File: src/rtl/capture_write_ctrl.sv
// -----------------------------------------------------------------------------
// capture_write_ctrl
//   Sequences packet capture from the MAC-side word stream into a circular
//   buffer in SDRAM through an Avalon-MM write master (one word per transfer).
//
//   Configuration comes from the H2F register bank:
//     control[2] CAPT_EN, control[3] CLEAR (other bits ignored),
//     capt_buf_start (byte base, word aligned), capt_buf_size (bytes, word
//     multiple, non-zero). Both are latched when the block leaves IDLE.
//
//   Ports
//     clk, reset            : clock, asynchronous active-low reset
//     control               : CAPT_EN / CLEAR
//     capt_buf_start/_size  : buffer window
//     st_data/valid/sop/eop : packet stream in, st_ready back-pressure out
//     avm_address/write/
//     avm_writedata         : write master, stalled by avm_waitrequest
//     state                 : 00 IDLE, 01 ARMED, 10 CAPTURE, 11 ERROR
//     busy                  : in CAPTURE or a write outstanding
//     done, capt_buf_wrap   : sticky status, cleared by CLEAR (level)
//     last_write_addr       : address of the most recently completed write
// -----------------------------------------------------------------------------
module capture_write_ctrl #(
  parameter int N = 32
) (
  input  logic         clk,
  input  logic         reset,
  input  logic [N-1:0] control,
  input  logic [N-1:0] capt_buf_start,
  input  logic [N-1:0] capt_buf_size,
  input  logic [N-1:0] st_data,
  input  logic         st_valid,
  input  logic         st_sop,
  input  logic         st_eop,
  output logic         st_ready,
  output logic [N-1:0] avm_address,
  output logic         avm_write,
  output logic [N-1:0] avm_writedata,
  input  logic         avm_waitrequest,
  output logic [1:0]   state,
  output logic         busy,
  output logic         done,
  output logic         capt_buf_wrap,
  output logic [N-1:0] last_write_addr
);

  typedef enum logic [1:0] {
    S_IDLE    = 2'b00,
    S_ARMED   = 2'b01,
    S_CAPTURE = 2'b10,
    S_ERROR   = 2'b11
  } state_t;

  state_t cur_st, nxt_st;

  logic capt_en, clr;
  assign capt_en = control[2];
  assign clr     = control[3];

  // Remaining control bits are reserved.
  logic unused_ctrl;
  assign unused_ctrl = ^{control[N-1:4], control[1:0]};

  // Latched configuration and running write offset within the buffer.
  logic [N-1:0] start_q, size_q, offset_q;
  // The word in the write register is the last one of its packet.
  logic         eop_q;

  logic         cfg_bad, latch;
  logic         wr_done, pkt_end, wrap_hit;
  logic [N:0]   off_sum;
  logic [N-1:0] off_adv, off_cur;
  logic         accept, load;

  assign cfg_bad = (capt_buf_size == '0) | (|capt_buf_size[1:0]) |
                   (|capt_buf_start[1:0]);

  assign wr_done = avm_write & ~avm_waitrequest;
  assign pkt_end = wr_done & eop_q;

  // One extra bit so offset+4 cannot overflow against a size near 2^N.
  assign off_sum  = {1'b0, offset_q} + (N+1)'(4);
  assign wrap_hit = off_sum >= {1'b0, size_q};
  assign off_adv  = wrap_hit ? '0 : off_sum[N-1:0];
  // A word loaded in the same cycle another completes takes the advanced
  // offset; this is what allows back-to-back writes.
  assign off_cur  = wr_done ? off_adv : offset_q;

  // ---------------------------------------------------------------------------
  // Stream back-pressure
  // ---------------------------------------------------------------------------
  always_comb begin
    st_ready = 1'b0;
    case (cur_st)
      S_ARMED:   st_ready = 1'b1;
      // Free register or one draining this cycle; hold off anything after eop.
      S_CAPTURE: st_ready = ~(avm_write & eop_q) &
                            (~avm_write | ~avm_waitrequest);
      default:   st_ready = 1'b0;
    endcase
  end

  assign accept = st_valid & st_ready;
  // In ARMED only a sop starts a packet (and only while still enabled);
  // other words are swallowed. In CAPTURE everything is data, sop included.
  assign load   = accept & (((cur_st == S_ARMED) & capt_en & st_sop) |
                            (cur_st == S_CAPTURE));
  assign latch  = (cur_st == S_IDLE) & capt_en & ~cfg_bad;

  // ---------------------------------------------------------------------------
  // FSM
  // ---------------------------------------------------------------------------
  always_ff @(posedge clk or negedge reset) begin
    if (!reset) cur_st <= S_IDLE;
    else        cur_st <= nxt_st;
  end

  always_comb begin
    nxt_st = cur_st;
    case (cur_st)
      S_IDLE: begin
        if (capt_en) nxt_st = cfg_bad ? S_ERROR : S_ARMED;
      end
      S_ARMED: begin
        // Disable wins over a same-cycle sop: that word is dropped.
        if (!capt_en)              nxt_st = S_IDLE;
        else if (accept && st_sop) nxt_st = S_CAPTURE;
      end
      S_CAPTURE: begin
        // A packet is never truncated; CAPT_EN is looked at only at its end.
        if (pkt_end) nxt_st = capt_en ? S_ARMED : S_IDLE;
      end
      S_ERROR: begin
        if (!capt_en) nxt_st = S_IDLE;
      end
      default: nxt_st = S_IDLE;
    endcase
  end

  // ---------------------------------------------------------------------------
  // Configuration latch and buffer offset
  // ---------------------------------------------------------------------------
  always_ff @(posedge clk or negedge reset) begin
    if (!reset) begin
      start_q  <= '0;
      size_q   <= '0;
      offset_q <= '0;
    end else begin
      if (latch) begin
        start_q  <= capt_buf_start;
        size_q   <= capt_buf_size;
        offset_q <= '0;
      end else if (wr_done) begin
        offset_q <= off_adv;
      end
    end
  end

  // ---------------------------------------------------------------------------
  // Write register: held unchanged while the slave stalls
  // ---------------------------------------------------------------------------
  always_ff @(posedge clk or negedge reset) begin
    if (!reset) begin
      avm_write     <= 1'b0;
      avm_address   <= '0;
      avm_writedata <= '0;
      eop_q         <= 1'b0;
    end else begin
      if (load) begin
        avm_write     <= 1'b1;
        avm_address   <= start_q + off_cur;
        avm_writedata <= st_data;
        eop_q         <= st_eop;
      end else if (wr_done) begin
        avm_write <= 1'b0;
        eop_q     <= 1'b0;
      end
    end
  end

  // ---------------------------------------------------------------------------
  // Status back to the register bank
  // ---------------------------------------------------------------------------
  always_ff @(posedge clk or negedge reset) begin
    if (!reset) begin
      done            <= 1'b0;
      capt_buf_wrap   <= 1'b0;
      last_write_addr <= '0;
    end else begin
      if (wr_done) last_write_addr <= avm_address;

      // CLEAR beats any same-cycle set.
      if (clr)          done <= 1'b0;
      else if (pkt_end) done <= 1'b1;
      else if (latch)   done <= 1'b0;

      if (clr)                       capt_buf_wrap <= 1'b0;
      else if (wr_done && wrap_hit)  capt_buf_wrap <= 1'b1;
    end
  end

  assign state = cur_st;
  assign busy  = (cur_st == S_CAPTURE) | avm_write;

endmodule

File: config.mk
export PLATFORM = asap7
export DESIGN_NAME = capture_write_ctrl
export DESIGN_NICKNAME = d
export VERILOG_FILES = /design/src/rtl/capture_write_ctrl.sv
export SDC_FILE = /design/constraint.sdc
export NUM_CORES = 1
export LEC_CHECK = 0
export BUFFER_PORTS_ARGS = -buffer_cell BUFx2_ASAP7_75t_R
export CORE_ASPECT_RATIO = 1.4
export CORE_UTILIZATION = 64
export CORNER = BC
export CTS_CLUSTER_DIAMETER = 15
export DETAILED_ROUTE_END_ITERATION = 16
export PLACE_DENSITY = 0.95
export SYNTH_ARGS = -nofsm -noshare
export SYNTH_HDL_FRONTEND = slang
export SYNTH_SLANG_ARGS = --single-unit
File: constraint.sdc
# times in ps, capacitances in fF
create_clock -name clk -period 1200 [get_ports clk]
set_input_delay 240 -clock clk [delete_from_list [all_inputs] [get_ports clk]]
set_output_delay 240 -clock clk [all_outputs]
set_load 10 [all_outputs]
==> impl_metrics.env, run 1 <==
export IMPL_layout_common_cells="BUFx2 (205), DFFASRHQNx1 (198), TIEHIx1 (198), INVx1 (194), AO21x1 (180)"
export IMPL_gp_congestion=0.6153
export IMPL_crit_arrival_ps=852
export IMPL_ys_seq_elements=198
export IMPL_seqCellArea_um2=75.06
export IMPL_syn_avg_cell_area_um2=0.1280
export IMPL_p_clk_share_pct=12.9
export IMPL_antenna_left=0
export IMPL_worstSetupEndpointType="flip-flop"
export IMPL_drtPass1Iterations=5
export IMPL_synth_warnings=1
export IMPL_setup_viol=0
export IMPL_ioPinCount=237
export IMPL_leakage_nw=144.1
export IMPL_core_um2=346.0
export IMPL_fp_row_count=81
export IMPL_min_from="capt_buf_wrap"
export IMPL_skew_ps=9.449
export IMPL_grt_pass1_wl_mm=8.133
export IMPL_fin_tns_setup_ps=0
export IMPL_crit_path_start_kind="flip-flop"
export IMPL_fin_nets=2212
export IMPL_post_dp_hpwl_mm=3.878
export IMPL_cap_viol_max_count=0
export IMPL_wl_mm=5.218
export IMPL_grt_start_max_net_pins=103
export IMPL_die_area_um2=432.8
export IMPL_drt_iter0_drc=495
export IMPL_synthCells=1764
export IMPL_remaining_drc_errors=0
export IMPL_ys_seq_area_share_pct=33.25
export IMPL_cts_root_buf="BUFx8"
export IMPL_power_switching_mw=0.9505
export IMPL_synthFlopType="DFFASRHQNx1"
export IMPL_hold_buffers=0
export IMPL_vias_per_cell=8.012
export IMPL_grt_pass1_vias=16390
export IMPL_nFillCells=1572
export IMPL_wl_m4_um=744
export IMPL_ys_types=52
export IMPL_final_hold_viol_count=0
export IMPL_hp_class="reg -> reg"
export IMPL_maxUsedRoutingLayer="M7"
export IMPL_cts_sinks=198
export IMPL_cts_max_level=4
export IMPL_drive_above_1_share_pct=33.54
export IMPL_die_x_um=17.87
export IMPL_drt_m2_wl_mm=1.561
export IMPL_grtUsageTotal_pct=14.29
export IMPL_r2r_start="offset_q[2]"
export IMPL_clkTransAtPathRegs_ps=14
export IMPL_required_ps=1245
export IMPL_synthArstFlopShare_pct=100.0
export IMPL_grt_overflow=0
export IMPL_intPower_mw=1.075
export IMPL_vias=18040
export IMPL_wl_m3_mm=2.668
export IMPL_tritoncts="built"
export IMPL_clock_latency_ps=66
export IMPL_worst_pin_slew_ps=318.9
export IMPL_status="finished clean"
export IMPL_worstSetupStartpoint="offset_q[2]"
export IMPL_slew_headroom_pct=0.3293
export IMPL_postCtsResizedCells=0
export IMPL_combPwrFrac_pct=61.3
export IMPL_worstPathMaxFanout=26
export IMPL_fin_crit_sh_pct=67.21
export IMPL_swShare_pct=46.93
export IMPL_mostFrequentLayoutCell="BUFx2"
export IMPL_pwr_density_cell_nw_per_um2=7974
export IMPL_die_h_um=24.22
export IMPL_area_growth_pct=12.54
export IMPL_numPortBuffers=206
export IMPL_post_route_min_period_ps=806.5
export IMPL_total_power_mw=2.025
export IMPL_rsz0062_at_grt="false"
export IMPL_cts_made_buffers=17
export IMPL_crit_type="reg -> reg"
export IMPL_start_util_pct=65.23
export IMPL_cts_post_setup_buffers_inserted=0
export IMPL_fmax_ghz=1.240
export IMPL_slew_violations=0
export IMPL_diodes=0
export IMPL_netlist_area_um2=225.7
export IMPL_multi_input_area_um2=132.9
export IMPL_cts_buffer_depth=2
export IMPL_seqPwrFrac_pct=25.8
export IMPL_peakVddDrop_mv=4.254
export IMPL_wl_per_cell_um=2.317
worst paths after layout:
| check | to | slack, ps | cells after the start |
|---|---|---|---|
| min in group asynchronous | size_q[0] | 189 | 1 |
| max | avm_address[12] | 394 | 19 |
| min | capt_buf_wrap | 41 | 1 |
| max in group asynchronous | last_write_addr[24] | 858 | 2 |
| min reg2reg | capt_buf_wrap | 41 | 1 |
| max reg2reg | avm_address[12] | 394 | 19 |
worst max-delay path, cell delays in order, from the launching register on:
cell and delay, ps:
DFFASRHQNx1 72, OR4x1 67, OR3x1 76, OR3x1 62, NAND2x1 30, XNOR2x2 26, AND4x1 26, NAND3x1 15
OAI21x1 71, OA31x2 57, OR3x1 21, FAx1 26, AND2x2 22, OA211x2 26, OR3x1 26, AO21x2 26
AO21x1 23, AO32x1 46, XOR2x2 34, OA21x2 15
cell type report:
class | instances | share of cell area (%)
clock inverter | 14 | 1.114
tap | 162 | 1.860
timing repair buffer | 213 | 6.233
sequential | 198 | 29.55
multi-input combinational | 1255 | 52.31
tie | 198 | 3.409
inverter | 194 | 3.341
clock buffer | 18 | 2.181
cell families after synthesis:
group	count (synthesis)	synth area share, %
AO/OA/AOI/OAI	492	24.55
adder cells (fa/ha/maj)	28	1.660
flip-flops	198	33.25
other	1	0.01938
XOR/XNOR	73	5.206
buffers and inverters	310	7.887
AND/OR/NAND/NOR	662	27.43
metal layers:
layer  vias up  GRT usage [%]
M1        6557              -
M4         231          3.206
M6           5        0.02866
M5           7          4.608
M7           -         0.2968
M3        1698          30.72
M2        9545          31.07
synthesized netlist by cell type, types with 2 or more instances:
cell type | count | share of area (%)
DFFASRHQNx1 | 198 | 33
INVx1 | 194 | 3.8
AO21x1 | 180 | 7.0
AND2x2 | 136 | 5.3
NAND2x1 | 113 | 4.4
OA21x2 | 100 | 4.5
OR3x1 | 90 | 3.5
BUFx2 | 89 | 2.9
NOR2x1 | 83 | 3.2
AND3x1 | 55 | 2.1
OR4x1 | 55 | 2.5
XNOR2x2 | 49 | 3.5
AND4x1 | 47 | 2.1
OAI21x1 | 41 | 2.1
OA211x2 | 38 | 2.0
OR2x2 | 33 | 1.3
MAJx2 | 27 | 1.6
AOI21x1 | 26 | 1.3
XOR2x2 | 21 | 1.5
BUFx3 | 18 | 0.70
OA22x2 | 18 | 1.2
OR5x1 | 16 | 0.83
AOI211x1 | 15 | 1.2
AO221x1 | 13 | 0.84
AO32x1 | 10 | 0.52
AOI22x1 | 10 | 0.65
NOR3x1 | 9 | 0.64
NAND3x1 | 8 | 0.57
OA31x2 | 8 | 0.78
AND5x1 | 7 | 0.36
BUFx6f | 7 | 0.45
OAI22x1 | 7 | 0.45
AO22x1 | 6 | 0.35
AOI221x1 | 6 | 0.54
AO31x2 | 4 | 0.41
NAND2x2 | 3 | 0.19
OA33x2 | 3 | 0.19
OR3x2 | 3 | 0.14
XNOR2x1 | 3 | 0.23
AO211x2 | 2 | 0.21
BUFx4f | 2 | 0.10
flip-flops by register name, indices dropped and copies added (netlist names):
| register | flops |
|---|---|
| avm_write | 1 |
| last_write_addr | 32 |
| avm_address | 32 |
| state | 2 |
| start_q | 32 |
| offset_q | 32 |
| eop_q | 1 |
| size_q | 32 |
| capt_buf_wrap | 1 |
| avm_writedata | 32 |
| done | 1 |
power by group through the flow:
stage                     sequential [mW]  combinational [mW]  clock, mW
after floorplan                     0.480                1.12          0
after global placement              0.520                1.21          0
after detailed placement            0.525                1.23          0
after CTS                           0.520                1.23      0.261
after global routing                0.529                1.28      0.269
final                               0.523                1.24      0.261
metrics by stage:
| stage | utilization [%] | hold slack [ps] | setup slack [ps] | cells | area [um2] |
|---|---|---|---|---|---|
| 2_1_floorplan | - | 37.83 | 562.8 | 1961 | 234.3 |
| 3_3_place_gp | 70.99 | 39.18 | 425.1 | 2220 | 245.6 |
| 3_5_place_dp | 70.99 | 40.57 | 421.5 | 2220 | 245.6 |
| 4_1_cts | 73.41 | 40.75 | 412.0 | 2252 | 254.0 |
| 5_1_grt | 73.41 | 42.28 | 379.2 | 2252 | 254.0 |
| 6_report | 73.41 | 40.70 | 393.5 | 2252 | 254.0 |
Power figures use the tool's default switching activity.
==> run 2: changes to the inputs <==
--- a/config.mk
+++ b/config.mk
@@ -7,11 +7,11 @@
 export LEC_CHECK = 0
 export BUFFER_PORTS_ARGS = -buffer_cell BUFx2_ASAP7_75t_R
 export CORE_ASPECT_RATIO = 1.4
-export CORE_UTILIZATION = 64
+export CORE_UTILIZATION = 59
 export CORNER = BC
 export CTS_CLUSTER_DIAMETER = 15
 export DETAILED_ROUTE_END_ITERATION = 16
-export PLACE_DENSITY = 0.95
+export PLACE_DENSITY = 0.93
 export SYNTH_ARGS = -nofsm -noshare
 export SYNTH_HDL_FRONTEND = slang
 export SYNTH_SLANG_ARGS = --single-unit
==> constraint.sdc (replaced) <==
# times in ps, capacitances in fF
create_clock -name clk -period 830 [get_ports clk]
set_input_delay 166 -clock clk [delete_from_list [all_inputs] [get_ports clk]]
set_output_delay 166 -clock clk [all_outputs]
set_load 10 [all_outputs]
==> impl_metrics.env, run 2 (synthesis results as in run 1) <==
export IMPL_die_area_um2=465.9
export IMPL_final_area_um2=256.0
export IMPL_numPortBuffers=206
export IMPL_worst_pin_slew_ps=224.6
export IMPL_p_clk_share_pct=13.0
export IMPL_power_switching_mw=1.381
export IMPL_cts_made_buffers=17
export IMPL_slew_headroom_pct=29.82
export IMPL_worstPathMaxFanout=14
export IMPL_combPwrFrac_pct=61.5
export IMPL_diodes=0
export IMPL_fin_nets=2223
export IMPL_worstSetupEndpointType="flip-flop"
export IMPL_layout_common_cells="BUFx2 (205), DFFASRHQNx1 (198), TIEHIx1 (198), INVx1 (194), AO21x1 (180)"
export IMPL_remaining_drc_errors=0
export IMPL_grtUsageTotal_pct=13.44
export IMPL_cts_max_level=4
export IMPL_grt_overflow=0
export IMPL_start_util_pct=59.71
export IMPL_multi_input_area_um2=132.9
export IMPL_setup_viol=0
export IMPL_die_h_um=25.14
export IMPL_final_util_pct=67.73
export IMPL_antenna_left=0
export IMPL_seqPwrFrac_pct=25.5
export IMPL_fin_tns_setup_ps=0
export IMPL_fmax_ghz=1.381
export IMPL_slew_violations=0
export IMPL_clock_latency_ps=66
export IMPL_crit_type="reg -> reg"
export IMPL_seqCellArea_um2=75.06
export IMPL_hold_buffers=0
export IMPL_skew_ps=8.638
export IMPL_vias_per_cell=8.018
export IMPL_fp_row_count=85
export IMPL_required_ps=875
export IMPL_nFillCells=1795
export IMPL_postCtsResizedCells=0
export IMPL_vias=18210
export IMPL_cts_root_buf="BUFx8"
export IMPL_wl_per_cell_um=2.330
export IMPL_die_x_um=18.53
export IMPL_final_hold_viol_count=0
export IMPL_intPower_mw=1.551
export IMPL_post_dp_hpwl_mm=3.954
export IMPL_grt_pass1_vias=16330
export IMPL_crit_arrival_ps=768
export IMPL_clkTransAtPathRegs_ps=21
export IMPL_post_route_min_period_ps=723.9
export IMPL_mostFrequentLayoutCell="BUFx2"
export IMPL_gp_congestion=0.6280
export IMPL_ioPinCount=237
export IMPL_leakage_nw=145.6
export IMPL_swShare_pct=47.10
export IMPL_core_um2=378.0
export IMPL_hp_class="reg -> reg"
export IMPL_grt_pass1_wl_mm=8.259
export IMPL_rsz0062_at_grt="false"
export IMPL_drive_above_1_share_pct=33.89
export IMPL_cap_viol_max_count=0
export IMPL_crit_path_start_kind="flip-flop"
export IMPL_wl_mm=5.292
export IMPL_placed_area_um2=246.8
export IMPL_area_growth_pct=13.42
export IMPL_cts_buffer_depth=2
export IMPL_cts_sinks=198
export IMPL_drtPass1Iterations=4
export IMPL_status="finished clean"
export IMPL_fin_crit_sh_pct=87.22
export IMPL_drt_iter0_drc=612
export IMPL_grt_start_max_net_pins=103
export IMPL_peakVddDrop_mv=6.741
export IMPL_cts_post_setup_buffers_inserted=0
export IMPL_tritoncts="built"
export IMPL_pwr_density_cell_nw_per_um2=11450
==> run 2: cell types whose count changed in the layout (fill, tap and decap cells not counted) <==
cell        previous run  this run
INVx5                  6         4
BUFx12                 1         0
INVx4                  2         1
CKINVDCx10             0         1
BUFx3                  4        15
CKINVDCx8              1         4
==> run 2: final cells by class <==
class,instances,area share [%]
clock inverters,15,1.504
repair buffers,224,6.561
flip-flops and latches,198,29.32
clock buffers,17,2.073
well taps,170,1.936
multi-input cells,1255,51.91
inverters,194,3.315
tie cells,198,3.383
==> run 2: critical path: stages, from the launching register on <==
cell,delay [ps]
DFFASRHQNx1,74
OR4x1,66
OR3x1,56
BUFx3,32
OR4x1,34
XOR2x2,31
OR2x2,16
AND4x1,30
AOI22x1,13
OR3x2,42
AO31x2,31
NAND2x1,17
FAx1,25
AND2x2,22
OA211x2,26
OR3x1,25
AO21x2,26
AO21x1,23
AO32x1,46
XOR2x2,34
OA21x2,15
==> run 2: layer usage <==
metal / part of all wire, % / wire (um) / GRT usage, % / up-vias
M4: 14 / 746 / 3.074 / 211
M1: - / - / - / 6579
M2: 31 / 1619 / 29.87 / 9689
M7: 0 / 0 / 0 / -
M3: 51 / 2686 / 28.15 / 1727
M6: 0.019 / 1 / 0 / 0
M5: 4.5 / 238 / 4.446 / 4
==> run 2: power by group through the flow <==
stage	Clock, mW	Sequential, mW	Combinational (mW)
floorplan	0	0.694	1.61
global placement	0	0.746	1.76
detailed placement	0	0.752	1.78
CTS	0.383	0.745	1.79
global route	0.396	0.757	1.86
finish	0.382	0.747	1.80
==> run 2: path summary, 6_finish.rpt <==
path / startpoint / to / slack [ps] / cells past startpoint
hold / removal: capt_buf_wrap / capt_buf_wrap / 40 / 1
hold reg to reg: capt_buf_wrap / capt_buf_wrap / 40 / 1
max in group asynchronous: reset / avm_address[14] / 536 / 2
setup reg to reg: offset_q[2] / avm_address[12] / 106 / 20
min in group asynchronous: reset / size_q[0] / 129 / 1
setup / recovery: offset_q[2] / avm_address[12] / 106 / 20
==> run 2: metrics by stage <==
stage | total power [mW] | std cells | setup slack, ps | hold slack [ps]
after floorplan | 2.308 | 1961 | 235.6 | 37.83
after global placement | 2.503 | 2239 | 138.9 | 39.21
after detailed placement | 2.534 | 2239 | 132.5 | 39.77
after CTS | 2.917 | 2271 | 124.3 | 39.92
after global routing | 3.011 | 2271 | 104.4 | 41.73
final | 2.932 | 2271 | 106.1 | 39.87
